--- config.mk ---
export PLATFORM = asap7
export DESIGN_NAME = id_ex_hazard_ctrl_flat
export DESIGN_NICKNAME = d
export VERILOG_FILES = /design/src/rtl/id_ex_hazard_ctrl_if.sv /design/src/rtl/id_ex_hazard_ctrl.sv /design/src/flat_wrapper.sv
export SDC_FILE = /design/constraint.sdc
export NUM_CORES = 1
export LEC_CHECK = 0
export ABC_AREA = 1
export BUFFER_PORTS_ARGS = -buffer_cell BUFx3_ASAP7_75t_R
export CELL_PAD_IN_SITES_DETAIL_PLACEMENT = 0
export CELL_PAD_IN_SITES_GLOBAL_PLACEMENT = 1
export CORE_UTILIZATION = 48
export CORNER = BC
export CTS_BUF_LIST = BUFx16f_ASAP7_75t_R
export CTS_CLUSTER_DIAMETER = 15
export DETAILED_ROUTE_END_ITERATION = 16
export PLACE_DENSITY = 0.83
export SYNTH_ARGS = -nofsm -noshare
export SYNTH_HDL_FRONTEND = slang
export SYNTH_SLANG_ARGS = --single-unit
--- constraint.sdc ---
# times in ps, capacitances in fF
create_clock -name Clk -period 340 [get_ports Clk]
set_clock_uncertainty 20 [all_clocks]
set_input_delay 34 -clock Clk [delete_from_list [all_inputs] [get_ports Clk]]
set_output_delay 34 -clock Clk [all_outputs]
set_load 1 [all_outputs]
--- src/rtl/id_ex_hazard_ctrl_if.sv ---
`default_nettype none
// +--------------------------------------------------------------------+
// | id_ex_hazard_ctrl_if: ID-stage operand info in, pipeline controls  |
// | and stall statistics out.                          Revision: 1.0   |
// +--------------------------------------------------------------------+
interface id_ex_hazard_ctrl_if #(
  parameter int REG_AW = 5,
  parameter int CNT_W  = 16
);
  logic              Valid_ID;
  logic [REG_AW-1:0] Rs1_ID;
  logic [REG_AW-1:0] Rs2_ID;
  logic              Rs1_used;
  logic              Rs2_used;
  logic [REG_AW-1:0] Rd_ID;
  logic              RegWrite_ID;
  logic              Flush;
  logic              Stall;
  logic              PCWrite;
  logic              IFIDWrite;
  logic              Bubble;
  logic              State;
  logic [CNT_W-1:0]  StallCount;
  logic [CNT_W-1:0]  MaxStall;

  modport master (
    output Valid_ID, Rs1_ID, Rs2_ID, Rs1_used, Rs2_used, Rd_ID, RegWrite_ID, Flush,
    input  Stall, PCWrite, IFIDWrite, Bubble, State, StallCount, MaxStall
  );

  modport slave (
    input  Valid_ID, Rs1_ID, Rs2_ID, Rs1_used, Rs2_used, Rd_ID, RegWrite_ID, Flush,
    output Stall, PCWrite, IFIDWrite, Bubble, State, StallCount, MaxStall
  );
endinterface
`default_nettype wire

--- src/rtl/id_ex_hazard_ctrl.sv ---
`default_nettype none
// +--------------------------------------------------------------------+
// | id_ex_hazard_ctrl: scoreboard-based RAW interlock for the ID/EX    |
// | register of a forwarding-less 5-stage core.        Revision: 1.0   |
// +--------------------------------------------------------------------+
module id_ex_hazard_ctrl #(
  parameter int REG_AW = 5,
  parameter int DEPTH  = 3,
  parameter int CNT_W  = 16
) (
  input  wire logic           Clk,
  input  wire logic           Reset,
  id_ex_hazard_ctrl_if.slave  bus
);

  typedef enum logic [0:0] {
    RUN   = 1'b0,
    STALL = 1'b1
  } state_e;

  localparam logic [CNT_W-1:0] CNT_ONE = {{(CNT_W-1){1'b0}}, 1'b1};
  localparam logic [CNT_W-1:0] CNT_MAX = {CNT_W{1'b1}};

  state_e            state_q;
  logic [DEPTH-1:0]  sb_v_q;
  logic [REG_AW-1:0] sb_rd_q [DEPTH];
  logic [CNT_W-1:0]  stall_cnt_q;
  logic [CNT_W-1:0]  max_stall_q;
  logic [CNT_W-1:0]  run_q;

  logic hit1;
  logic hit2;
  logic hazard;
  logic bubble;
  logic push;

  always_comb begin
    hit1 = 1'b0;
    hit2 = 1'b0;
    for (int i = 0; i < DEPTH; i++) begin
      if (sb_v_q[i] && (sb_rd_q[i] == bus.Rs1_ID)) hit1 = 1'b1;
      if (sb_v_q[i] && (sb_rd_q[i] == bus.Rs2_ID)) hit2 = 1'b1;
    end
  end

  // Reset masks the hazard so the stall is abandoned in the reset cycle itself.
  assign hazard = !Reset && bus.Valid_ID && !bus.Flush &&
                  ((bus.Rs1_used && (bus.Rs1_ID != '0) && hit1) ||
                   (bus.Rs2_used && (bus.Rs2_ID != '0) && hit2));
  assign bubble = hazard || bus.Flush || !bus.Valid_ID;
  assign push   = bus.Valid_ID && bus.RegWrite_ID && (bus.Rd_ID != '0) && !bubble;

  assign bus.Stall      = hazard;
  assign bus.PCWrite    = !hazard || bus.Flush;
  assign bus.IFIDWrite  = !hazard || bus.Flush;
  assign bus.Bubble     = bubble;
  assign bus.State      = state_q;
  assign bus.StallCount = stall_cnt_q;
  assign bus.MaxStall   = max_stall_q;

  always_ff @(posedge Clk) begin
    if (Reset) begin
      state_q     <= RUN;
      sb_v_q      <= '0;
      stall_cnt_q <= '0;
      max_stall_q <= '0;
      run_q       <= '0;
      for (int i = 0; i < DEPTH; i++) sb_rd_q[i] <= '0;
    end else begin
      for (int i = DEPTH - 1; i > 0; i--) begin
        sb_v_q[i]  <= sb_v_q[i-1];
        sb_rd_q[i] <= sb_rd_q[i-1];
      end
      sb_v_q[0]  <= push;
      sb_rd_q[0] <= push ? bus.Rd_ID : '0;

      if (hazard && (stall_cnt_q != CNT_MAX)) stall_cnt_q <= stall_cnt_q + CNT_ONE;

      case (state_q)
        RUN: begin
          if (hazard) begin
            state_q <= STALL;
            run_q   <= CNT_ONE;
          end
        end
        STALL: begin
          if (hazard) begin
            if (run_q != CNT_MAX) run_q <= run_q + CNT_ONE;
          end else begin
            state_q <= RUN;
            run_q   <= '0;
            if (run_q > max_stall_q) max_stall_q <= run_q;
          end
        end
        default: state_q <= RUN;
      endcase
    end
  end

endmodule
`default_nettype wire

--- src/flat_wrapper.sv ---
// flat-port wrapper written by rule: the top's interface ports become plain ports
module id_ex_hazard_ctrl_flat 
#(
  parameter int REG_AW = 5,
  parameter int DEPTH  = 3,
  parameter int CNT_W  = 16
)
  (Clk, Reset, bus_Valid_ID, bus_Rs1_ID, bus_Rs2_ID, bus_Rs1_used, bus_Rs2_used, bus_Rd_ID, bus_RegWrite_ID, bus_Flush, bus_Stall, bus_PCWrite, bus_IFIDWrite, bus_Bubble, bus_State, bus_StallCount, bus_MaxStall);
  id_ex_hazard_ctrl_if #(.REG_AW(REG_AW), .CNT_W(CNT_W)) bus_i ();
  input  wire logic Clk;
  input  wire logic Reset;
  input wire logic [$bits(bus_i.Valid_ID)-1:0] bus_Valid_ID;
  input wire logic [$bits(bus_i.Rs1_ID)-1:0] bus_Rs1_ID;
  input wire logic [$bits(bus_i.Rs2_ID)-1:0] bus_Rs2_ID;
  input wire logic [$bits(bus_i.Rs1_used)-1:0] bus_Rs1_used;
  input wire logic [$bits(bus_i.Rs2_used)-1:0] bus_Rs2_used;
  input wire logic [$bits(bus_i.Rd_ID)-1:0] bus_Rd_ID;
  input wire logic [$bits(bus_i.RegWrite_ID)-1:0] bus_RegWrite_ID;
  input wire logic [$bits(bus_i.Flush)-1:0] bus_Flush;
  output wire logic [$bits(bus_i.Stall)-1:0] bus_Stall;
  output wire logic [$bits(bus_i.PCWrite)-1:0] bus_PCWrite;
  output wire logic [$bits(bus_i.IFIDWrite)-1:0] bus_IFIDWrite;
  output wire logic [$bits(bus_i.Bubble)-1:0] bus_Bubble;
  output wire logic [$bits(bus_i.State)-1:0] bus_State;
  output wire logic [$bits(bus_i.StallCount)-1:0] bus_StallCount;
  output wire logic [$bits(bus_i.MaxStall)-1:0] bus_MaxStall;
  assign bus_i.Valid_ID = bus_Valid_ID;
  assign bus_i.Rs1_ID = bus_Rs1_ID;
  assign bus_i.Rs2_ID = bus_Rs2_ID;
  assign bus_i.Rs1_used = bus_Rs1_used;
  assign bus_i.Rs2_used = bus_Rs2_used;
  assign bus_i.Rd_ID = bus_Rd_ID;
  assign bus_i.RegWrite_ID = bus_RegWrite_ID;
  assign bus_i.Flush = bus_Flush;
  assign bus_Stall = bus_i.Stall;
  assign bus_PCWrite = bus_i.PCWrite;
  assign bus_IFIDWrite = bus_i.IFIDWrite;
  assign bus_Bubble = bus_i.Bubble;
  assign bus_State = bus_i.State;
  assign bus_StallCount = bus_i.StallCount;
  assign bus_MaxStall = bus_i.MaxStall;
  id_ex_hazard_ctrl #(.REG_AW(REG_AW), .DEPTH(DEPTH), .CNT_W(CNT_W)) u_core (.Clk(Clk), .Reset(Reset), .bus(bus_i));
endmodule
### Word-level counts from Yosys, hierarchy flattened

Memory sizes are Yosys's and may differ from the RTL's.
Index checks and enable logic that the tools add are counted.

* flip-flop bits (word level): 52
* RAM bits: 15
* bits of input ports: 22
* output and inout bits: 37
* word-level logic and storage cells: 73
* memories kept: 1

* add/sub/neg operators: 2
* magnitude comparators: 1
* eq/ne operators: 10
* multiplexer cells: 18
* bitwise logic cells: 5
* reduce and logical (&&, ||, !) cells: 31

Memories
* u_core.sb_rd_q: words 3, bits a word 5, read ports 3, clocked after Yosys merged registers in 0, wr ports 3, RTL line id_ex_hazard_ctrl.sv:26 `logic [REG_AW-1:0] sb_rd_q [DEPTH];`

Operator list (count)
* $mux 16: 3
* $add 16x1->16 const B: 2
* $ne 16x16->1 const B: 2
* $pmux 16 s2: 1
* $eq 5x5->1: 6
* $mux 5: 4
* $logic_and 1x1->1: 17
* $gt 16x16->1: 1
* $reduce_bool 5->1: 3
* $mux 1: 10
* $logic_not 1->1: 5
* $logic_or 1x1->1: 4
* $ne 3x3->1 const B: 1
* $or 1x1->1: 3
* $reduce_and 3->1: 1
* $ne 2x1->1 const B: 1
* $not 1->1: 2
* $reduce_and 2->1: 1

### Logic depth before layout (Yosys ltp)

Gate-level depths: netlist of the first run.

* depth in word-level cells: 14
* mapped depth: 15
* mapped depth without buffers: 13

### Worst setup path before layout of the first run

OpenSTA, ideal clock, no wires.

* kind: register to register
* from: register u_core.run_q[0]
* to: register u_core.run_q[13]
* library setup time: 11.6 ps
* arrival: 232.9 ps
* required time: 308.4 ps
* path slack: 75.5 ps
* cell stages (with the launch flop): 11
* buffers on the path: 1
* period minus slack after synthesis: 264.5 ps
* path through: DFFHQNx1 -> NOR2x1 -> NAND3x1 -> NOR3x2 -> NAND3x1 -> NOR2x2 -> NAND3x1 -> NAND2x2 -> BUFx12f -> NAND3x1 -> AOI21x1

* cells in the longest elaborated chain, start to end: 4
* elaborated cells between the ends (all ways): 7
* classes of those cells: add/sub: 1; eq/ne: 2; mux: 3; reduce/logical: 1

Ends and longest elaborated chain
* start, declared: RTL line id_ex_hazard_ctrl.sv:29 `logic [CNT_W-1:0] run_q;`
* start signal, assigned: RTL line id_ex_hazard_ctrl.sv:88 `if (run_q != CNT_MAX) run_q <= run_q + CNT_ONE;`
* $add 16x1->16: RTL line id_ex_hazard_ctrl.sv:88
* $mux 16: RTL line id_ex_hazard_ctrl.sv:88
* $mux 16: RTL line id_ex_hazard_ctrl.sv:87 `if (hazard) begin`
* $pmux 16 s2: RTL line id_ex_hazard_ctrl.sv:79 `case (state_q)`

Parallel ways exist; a longest one is shown, timed or not. The select of a mux whose other input is x is not followed.
A chain may end at the register's enable or synchronous reset.

### Final worst setup path of the first run

* from: register u_core.run_q[0]
* to: register u_core.run_q[0]

The elaborated chain is that of the path after synthesis.

==> flow_summary.toml, run 1 <==
[clock_network]
root_buffer = "BUFx16f"
postCtsResizedCells = 0
cts_tree = "done"
clk_pin_slew_ps = 8
cts_buffers = 9
cts_sinks = 67
clockBufferDepth = 2
htreeDepth = 3
clkLatencyLatePin_ps = 38

[critical_path]
path_depth = 9
rrSetupSlack_ps = 42
reg2reg_from = "u_core.run_q[0]"
cp_max_fo = 16
startpoint = "u_core.run_q[0]"
crit_end = "u_core.run_q[0]"
critPathBufInv = 0
slowest_delay_ps = 51
crit_arrival_ps = 302
r2r.worst_path.cells = 9
critical_path.most_common_cell = "NAND3x1"
crit_slowest_cell = "DFFHQNx1"
critPathTopFamily = "simple AND/OR/NAND/NOR gates"
reg2reg_to = "u_core.run_q[0]"
timing.critical_path.from_type = "flip-flop"
worstSetupPathType = "reg2reg"
cp_cell_sequence = "NOR2x1, NAND3x1, NOR3x2, NAND3x1, NOR2x2, NAND3x1, NAND2x2, OR2x2, AOI21x1"
end_kind = "flip-flop"
required_ps = 344

[floorplanning]
io_pins = 59
fp.dieW_um = 13.9
dieArea_um2 = 194
core_um2 = 138
start_util = 0.494
rows = 43
die_h_um = 13.9

[power]
switchingPower_w = 0.000165
swShare = 0.224
leakagePower_nw = 52.4
power_w = 0.000736
p_comb_frac = 0.061
p_int_w = 0.000571
p_per_area_mw_per_mm2 = 9460
ir_worst_vdd_uv = 3730
p_seq_frac = 0.411
power.share.clock = 0.528

[detailed_routing]
drt_iter0_drc = 57
drt-vias-per-instance = 6.36
drt_first_pass_iters = 3
m3_wirelength_um = 558
route.vias.total = 4224
wl_per_cell_um = 1.75
top_layer_used = "M5"
drc = 0
m4WireLength_um = 79
ant_nets = 0
routed_wirelength_um = 1160
wl_m2_um = 484

[logic_synthesis]
synth_seq_cells = 67
yosysWarnings = 2
synth_largest_area_cell = "DFFHQNx1"
ys_seq_area_frac = 0.287
synthCells = 512
synth.distinct_cells = 34
syn_avg_cell_area_um2 = 0.133
synthTopCellsByArea = "DFFHQNx1 (29%), NAND3x1 (12%), XOR2x2 (11%), AOI21x1 (9.1%), NAND2x1 (7.6%)"
synth_area_um2 = 68.2
synth_fp_nets = 534
synth_top_area_share = 0.287

[sta]
tightest_slew_ps = 124
fmax_mhz = 3350
final.period_utilization = 0.877
period_needed_ps = 298
rsz0062_at_grt = "no"
hold_viol_final = 0
setup-violations-final = 0
slew_headroom = 0.614
finalSetupTns_ps = 0
drv_slew = 0

[worst_hold_path]
min-delay-start = "Reset"
hold_path.class = "in2reg"

[run_status]
outcome = "finished clean"

[final_layout]
fin_nets = 595
seq_area_um2 = 19.5
layout-drive-gt1-share = 0.324
layout_common_cells = "DFFHQNx1 (67), BUFx3 (61), NAND2x1 (59), INVx1 (58), AOI21x1 (53)"
multiInputGateArea_um2 = 43.0
area_delta_synth_final_pct = 14.1
nFillCells = 720
layout_commonest_cell = "DFFHQNx1"
num_antenna_cells = 0

[global_routing]
grt_pass1_wl_um = 1960
grt_overflow_total = 0
grt.total_usage = 0.0788
grt_max_degree = 57
grt_pass1_vias = 4308

[placement]
io_buffers = 58
dp_hpwl_um = 850
gp_congestion = 0.544

[flow_run]
drv_cap = 0
## Yosys cell counts (all sizes together)
library cell,n
AO21,7
AND3,11
AND2,11
NOR2,51
OAI22,2
AOI21,53
AND4,3
XOR2,47
NAND3,50
BUF,22
NOR3,3
DFFHQN,67
OR2,1
OR5,2
OR4,1
INV,68
MAJ,7
NAND2,63
OA21,2
AOI211,2
XNOR2,14
OAI21,24
AOI22,1
## stage by stage
stage | worst slack, ps | hold slack [ps] | util | cell area (um2) | std cells
after detailed placement | 43.1 | 16.5 | 0.535 | 73.8 | 638
final | 41.9 | 5.44 | 0.564 | 77.8 | 664
after global placement | 43.9 | 15.9 | 0.535 | 73.8 | 638
after global routing | 27.6 | 5.14 | 0.564 | 77.8 | 664
after floorplan | 75.5 | 15.1 | - | 68.2 | 512
after CTS | 40.7 | 4.31 | 0.564 | 77.8 | 664
## cell families (layout without fill, tap and decap cells)
family                   Yosys count  in the layout  synth area share
AO/OA/AOI/OAI                     91             91             0.155
XOR/XNOR                          61             61             0.144
adder cells (fa/ha/maj)            7              7            0.0135
buffers and inverters             90            156            0.0823
flip-flops                        67             67             0.287
AND/OR/NAND/NOR                  196            196             0.318
## worst min-delay path: stages
cell	delay [ps]
BUFx3	10
INVx1	15
OAI21x1	8
AOI21x1	6
## state kept, by name, summed over array words and instances, names as in the netlist
register               cells
u_core.bus.MaxStall       16
u_core.bus.StallCount     16
u_core.bus.State           1
u_core.run_q              16
u_core.sb_rd_q            15
u_core.sb_v_q              3
## layout make-up
type | instances | area share
Clock inverter | 7 | 0.00562
Tap cell | 86 | 0.0322
Sequential cell | 67 | 0.251
Clock buffer | 9 | 0.0371
Inverter | 68 | 0.0412
Timing Repair Buffer | 72 | 0.0798
Multi-Input combinational cell | 355 | 0.553
## layer usage
layer	vias to the layer above	track usage
M7	-	0
M6	0	0
M5	0	0.0315
M4	39	0.0275
M3	136	0.154
M2	2303	0.173
M1	1746	-
## worst min-delay path by stage
stage                                           to  slack [ps]  cells after the start
final                     u_core.bus.StallCount[7]           5                      4
after global placement    u_core.bus.StallCount[4]          16                      1
after CTS                 u_core.bus.StallCount[7]           4                      4
after floorplan           u_core.bus.StallCount[4]          15                      1
after detailed placement  u_core.bus.StallCount[4]          17                      1
after global routing              u_core.bus.State           5                      4
## power groups by stage
stage               logic [W]  clock network, W  registers, W
CTS                 0.0000452          0.000393      0.000302
detailed placement  0.0000427                 0      0.000309
floorplan           0.0000308                 0      0.000309
finish              0.0000449          0.000389      0.000302
global placement    0.0000423                 0      0.000309
global route        0.0000470          0.000403      0.000302
## repair_timing
action | CTS | global route
hold buffers | 10 | 0
setup endpoints to repair | 0 | 0
setup buffers | 0 | 0
endpoints found under the hold margin | 5 | 0
Power figures use the tool's default switching activity.
==> run 2, diff against run 1 <==
--- a/config.mk
+++ b/config.mk
@@ -9,12 +9,12 @@
 export BUFFER_PORTS_ARGS = -buffer_cell BUFx3_ASAP7_75t_R
 export CELL_PAD_IN_SITES_DETAIL_PLACEMENT = 0
 export CELL_PAD_IN_SITES_GLOBAL_PLACEMENT = 1
-export CORE_UTILIZATION = 48
+export CORE_UTILIZATION = 43
 export CORNER = BC
 export CTS_BUF_LIST = BUFx16f_ASAP7_75t_R
 export CTS_CLUSTER_DIAMETER = 15
 export DETAILED_ROUTE_END_ITERATION = 16
-export PLACE_DENSITY = 0.83
+export PLACE_DENSITY = 0.79
 export SYNTH_ARGS = -nofsm -noshare
 export SYNTH_HDL_FRONTEND = slang
 export SYNTH_SLANG_ARGS = --single-unit
==> constraint.sdc (replaced) <==
# times in ps, capacitances in fF
create_clock -name Clk -period 250 [get_ports Clk]
set_clock_uncertainty 20 [all_clocks]
set_input_delay 25 -clock Clk [delete_from_list [all_inputs] [get_ports Clk]]
set_output_delay 25 -clock Clk [all_outputs]
set_load 1 [all_outputs]
==> flow_summary.toml, run 2 (synthesized netlist as in run 1, its figures left out) <==
[sta]
finalSetupTns_ps = -43.7
fmax_mhz = 3850
setup-violations-final = 10
period_needed_ps = 260
setup_ws_ps = -9.78
hold_viol_final = 0
slew_headroom = 0.516
final.period_utilization = 1.04
drv_slew = 0
rsz0062_at_grt = "yes"
tightest_slew_ps = 155

[run_status]
violations = "negative setup slack"
outcome = "finished with violations"

[power]
leakagePower_nw = 64.0
p_int_w = 0.000778
power_w = 0.00100
ir_worst_vdd_uv = 4110
switchingPower_w = 0.000226
p_seq_frac = 0.409
p_comb_frac = 0.066
p_per_area_mw_per_mm2 = 11700
power.share.clock = 0.526
swShare = 0.225

[placement]
dp_hpwl_um = 938
io_buffers = 58
postPlaceCellArea_um2 = 78.0
gp_congestion = 0.531
dp_cells = 683

[detailed_routing]
drt_iter0_drc = 66
drt-vias-per-instance = 6.16
route.vias.total = 4527
drt_first_pass_iters = 2
ant_nets = 0
wl_per_cell_um = 1.69
drc = 0
routed_wirelength_um = 1250

[floorplanning]
core_um2 = 156
die_h_um = 14.6
rows = 46
fp.dieW_um = 14.6
io_pins = 59
start_util = 0.438
dieArea_um2 = 213

[global_routing]
grt_pass1_vias = 4464
grt_max_degree = 57
grt.total_usage = 0.0761
grt_pass1_wl_um = 2060
grt_overflow_total = 0

[clock_network]
root_buffer = "BUFx16f"
cts_tree = "done"
clkLatencyLatePin_ps = 38
clockBufferDepth = 2
cts_sinks = 67
htreeDepth = 3
clk_pin_slew_ps = 9
cts_buffers = 9

[flow_run]
drv_cap = 0

[final_layout]
fin_nets = 660
postLayoutCellArea_um2 = 85.7
area_delta_synth_final_pct = 25.7
layout_commonest_cell = "BUFx3"
layout_common_cells = "BUFx3 (105), DFFHQNx1 (66), INVx1 (56), AOI21x1 (53)"
num_antenna_cells = 0
layout-drive-gt1-share = 0.420
utilization = 0.551
layout.cells.non_filler = 735
nFillCells = 784

[critical_path]
worstSetupPathType = "reg2out"
timing.critical_path.from_type = "flip-flop"
end_kind = "output port"
required_ps = 205
cp_max_fo = 3
crit_arrival_ps = 215

[worst_hold_path]
hold_path.class = "in2reg"
## run 2: cell types whose count changed in the layout (fill, tap and decap cells not counted), moves of 2 or more
| cell | delta |
|---|---|
| INVx1 | -2 |
| BUFx4f | +3 |
| NAND3x2 | +3 |
| INVx2 | +4 |
| BUFx2 | +4 |
| BUFx6f | +10 |
| NAND2x2 | +11 |
| BUFx3 | +44 |
| NAND2x1 | -11 |
| NAND3x1 | -3 |
## run 2: worst max-delay path, stage by stage, from the launching register on
cell and delay [ps]:
DFFHQNx1 45, XOR2x2 27, NAND3x2 15, NOR2x1 12, NOR2x1 10, AOI21x1 9
OAI21x1 13, BUFx3 16, AND2x4 14, INVx2 4, BUFx3 12
## run 2: power groups by stage
stage | combinational, W | sequential (W) | clock (W)
6_report | 0.0000658 | 0.000411 | 0.000528
5_1_grt | 0.0000687 | 0.000410 | 0.000547
4_1_cts | 0.0000649 | 0.000411 | 0.000532
3_5_place_dp | 0.0000592 | 0.000421 | 0
3_3_place_gp | 0.0000586 | 0.000421 | 0
2_1_floorplan | 0.0000419 | 0.000421 | 0
## run 2: worst paths after layout
| path | start | to | slack, ps | cells past startpoint |
|---|---|---|---|---|
| min reg2reg | u_core.sb_v_q[1] | u_core.sb_v_q[2] | 16 | 1 |
| max | u_core.sb_rd_q[0][1] | bus_Bubble | -10 | 10 |
| max reg2reg | u_core.sb_rd_q[0][13] | u_core.bus.StallCount[11] | -3 | 11 |
| min | bus_Rd_ID[2] | u_core.sb_rd_q[0][2] | 3 | 4 |
## run 2: routing by layer
layer	vias up	track usage	routed length, um
M3	158	0.151	615
M2	2457	0.168	507
M1	1873	-	-
M5	0	0.0271	38
M7	-	0	0
M6	0	0	0
M4	39	0.0249	84
## run 2: timing repair
action | in CTS | in global routing
hold endpoints to repair | 9 | 0
setup buffers | 10 | 9
pin swaps | 7 | 36
cloned | 0 | 3
hold buffers | 14 | 0
gates resized for setup | 0 | 31
setup endpoints to repair | 4 | 35
## run 2: layout make-up
class | instances | area [um2] | area share
tap | 92 | 2.68 | 0.0313
sequential | 67 | 19.6 | 0.228
inverter | 68 | 3.24 | 0.0378
timing repair buffer | 135 | 12.6 | 0.147
clock buffer | 9 | 2.89 | 0.0337
timing repair inverter | 2 | 0.146 | 0.00170
multi-input combinational | 355 | 44.1 | 0.515
clock inverter | 7 | 0.423 | 0.00493
## run 2: metrics by stage
step	hold slack [ps]	setup WS (ps)
global route	1.44	-19.2
global placement	15.9	6.88
CTS	0.937	-12.2
finish	2.69	-9.78
floorplan	7.15	-7.57
detailed placement	16.3	4.11
==> run 3, diff against run 2 <==
--- a/config.mk
+++ b/config.mk
@@ -15,6 +15,8 @@
 export CTS_CLUSTER_DIAMETER = 15
 export DETAILED_ROUTE_END_ITERATION = 16
 export PLACE_DENSITY = 0.79
+export RECOVER_POWER = 50
+export SKIP_CTS_REPAIR_TIMING = 1
 export SYNTH_ARGS = -nofsm -noshare
 export SYNTH_HDL_FRONTEND = slang
 export SYNTH_SLANG_ARGS = --single-unit
==> flow_summary.toml, run 3 (synthesized netlist as in run 1, its figures left out) <==
[critical_path]
slowest_delay_ps = 44
reg2reg_to = "u_core.bus.MaxStall[2]"
startpoint = "u_core.sb_rd_q[0][1]"
cp_max_fo = 3
end_kind = "output port"
worstSetupPathType = "reg2out"
rrSetupSlack_ps = -6
required_ps = 205
reg2reg_from = "u_core.run_q[7]"
crit_arrival_ps = 218
r2r.worst_path.cells = 13
timing.critical_path.from_type = "flip-flop"
crit_end = "bus_Bubble"
cp_cell_sequence = "XOR2x2, NAND3x2, NOR2x1, NOR2x1, AOI21x1, OAI21x1, BUFx3, AND2x4, INVx2, BUFx3"
crit_slowest_cell = "DFFHQNx1"

[sta]
drv_slew = 0
rsz0062_at_grt = "yes"
finalSetupTns_ps = -63.7
slew_headroom = 0.162
final.period_utilization = 1.05
period_needed_ps = 263
setup_ws_ps = -13.1
setup-violations-final = 13
tightest_slew_ps = 268
hold_viol_final = 0
fmax_mhz = 3800

[power]
swShare = 0.224
p_int_w = 0.000778
power_w = 0.00100
ir_worst_vdd_uv = 4060
p_seq_frac = 0.410
p_per_area_mw_per_mm2 = 11600
p_comb_frac = 0.065
power.share.clock = 0.525
switchingPower_w = 0.000225
leakagePower_nw = 64.1

[floorplanning]
rows = 46
die_h_um = 14.6
dieArea_um2 = 213
fp.dieW_um = 14.6
start_util = 0.438
core_um2 = 156
io_pins = 59

[final_layout]
area_delta_synth_final_pct = 26.6
nFillCells = 800
postLayoutCellArea_um2 = 86.3
fin_nets = 665
num_antenna_cells = 0
layout_common_cells = "BUFx3 (103), DFFHQNx1 (66), INVx1 (59), AOI21x1 (53), NAND2x1 (50)"
layout_commonest_cell = "BUFx3"
layout-drive-gt1-share = 0.426
utilization = 0.555

[clock_network]
cts_sinks = 67
clockBufferDepth = 2
clkLatencyLatePin_ps = 38
htreeDepth = 3
cts_tree = "done"
root_buffer = "BUFx16f"
clk_pin_slew_ps = 9
cts_buffers = 9

[detailed_routing]
drt_iter0_drc = 68
drt-vias-per-instance = 6.17
drt_first_pass_iters = 2
route.vias.total = 4566
drc = 0
wl_per_cell_um = 1.71
ant_nets = 0
routed_wirelength_um = 1270

[placement]
gp_congestion = 0.531
dp_hpwl_um = 938
io_buffers = 58
pre_cts_ws_ps = 4.11
postPlaceCellArea_um2 = 78.0

[worst_hold_path]
hold_path.class = "in2reg"

[global_routing]
grt_overflow_total = 0
grt.total_usage = 0.0751
grt_max_degree = 57
grt_pass1_wl_um = 2030
grt_pass1_vias = 4355

[run_status]
outcome = "finished with violations"
violations = "negative setup slack"

[flow_run]
drv_cap = 0
==> run 3: changes by cell type in the layout (fill, tap and decap cells not counted), sizes merged <==
cell	previous run	this run
BUF	144	149
==> run 3: how the worst min path moves through the flow <==
stage,startpoint,end,slack (ps),cells after the start
floorplan,bus_Rd_ID[0],u_core.sb_rd_q[0][0],7,1
global placement,u_core.bus.StallCount[7],u_core.bus.StallCount[7],16,1
detailed placement,u_core.bus.StallCount[4],u_core.bus.StallCount[4],16,1
CTS,bus_Rd_ID[2],u_core.sb_rd_q[0][2],-23,2
global route,Reset,u_core.bus.StallCount[7],1,5
finish,bus_Flush,u_core.bus.State,0.7,5
==> run 3: layer usage <==
metal  vias to the layer above  share of wire  global-route usage  routed length, um
M1                        1879              -                   -                  -
M2                        2489           0.40               0.166                503
M3                         159           0.50               0.148                635
M4                          39          0.070              0.0249                 89
M5                           0          0.031              0.0271                 39
M6                           0              0                   0                  0
M7                           -              0                   0                  0
==> run 3: cell type report <==
class	count	area, um2	area share
clock buffer	9	2.89	0.0335
clock inverter	7	0.423	0.00490
inverter	68	3.18	0.0368
multi-input combinational	355	44.9	0.520
sequential	67	19.6	0.227
tap	92	2.68	0.0311
timing repair buffer	140	12.5	0.145
timing repair inverter	2	0.131	0.00152
==> run 3: worst max-delay path, delay by kind of cell (launching register included) <==
kind	cells	cell delay (ps)
DFF	1	44
AOI/OAI and AO/OA	2	23
xor gates and xnor gates	1	27
and+or+nand+nor	4	51
buffers and inverters	3	34
==> run 3: per-stage QoR <==
stage	hold slack [ps]	instances
floorplan	7.15	512
global route	1.08	740
detailed placement	16.3	683
CTS	-22.9	699
global placement	15.9	683
finish	0.716	740
==> run 3: power groups by stage <==
stage	Combinational (W)	Sequential, W	Clock, W
after floorplan	0.0000419	0.000421	0
after CTS	0.0000593	0.000411	0.000532
final	0.0000650	0.000411	0.000527
after global routing	0.0000675	0.000410	0.000546
after detailed placement	0.0000592	0.000421	0
after global placement	0.0000586	0.000421	0
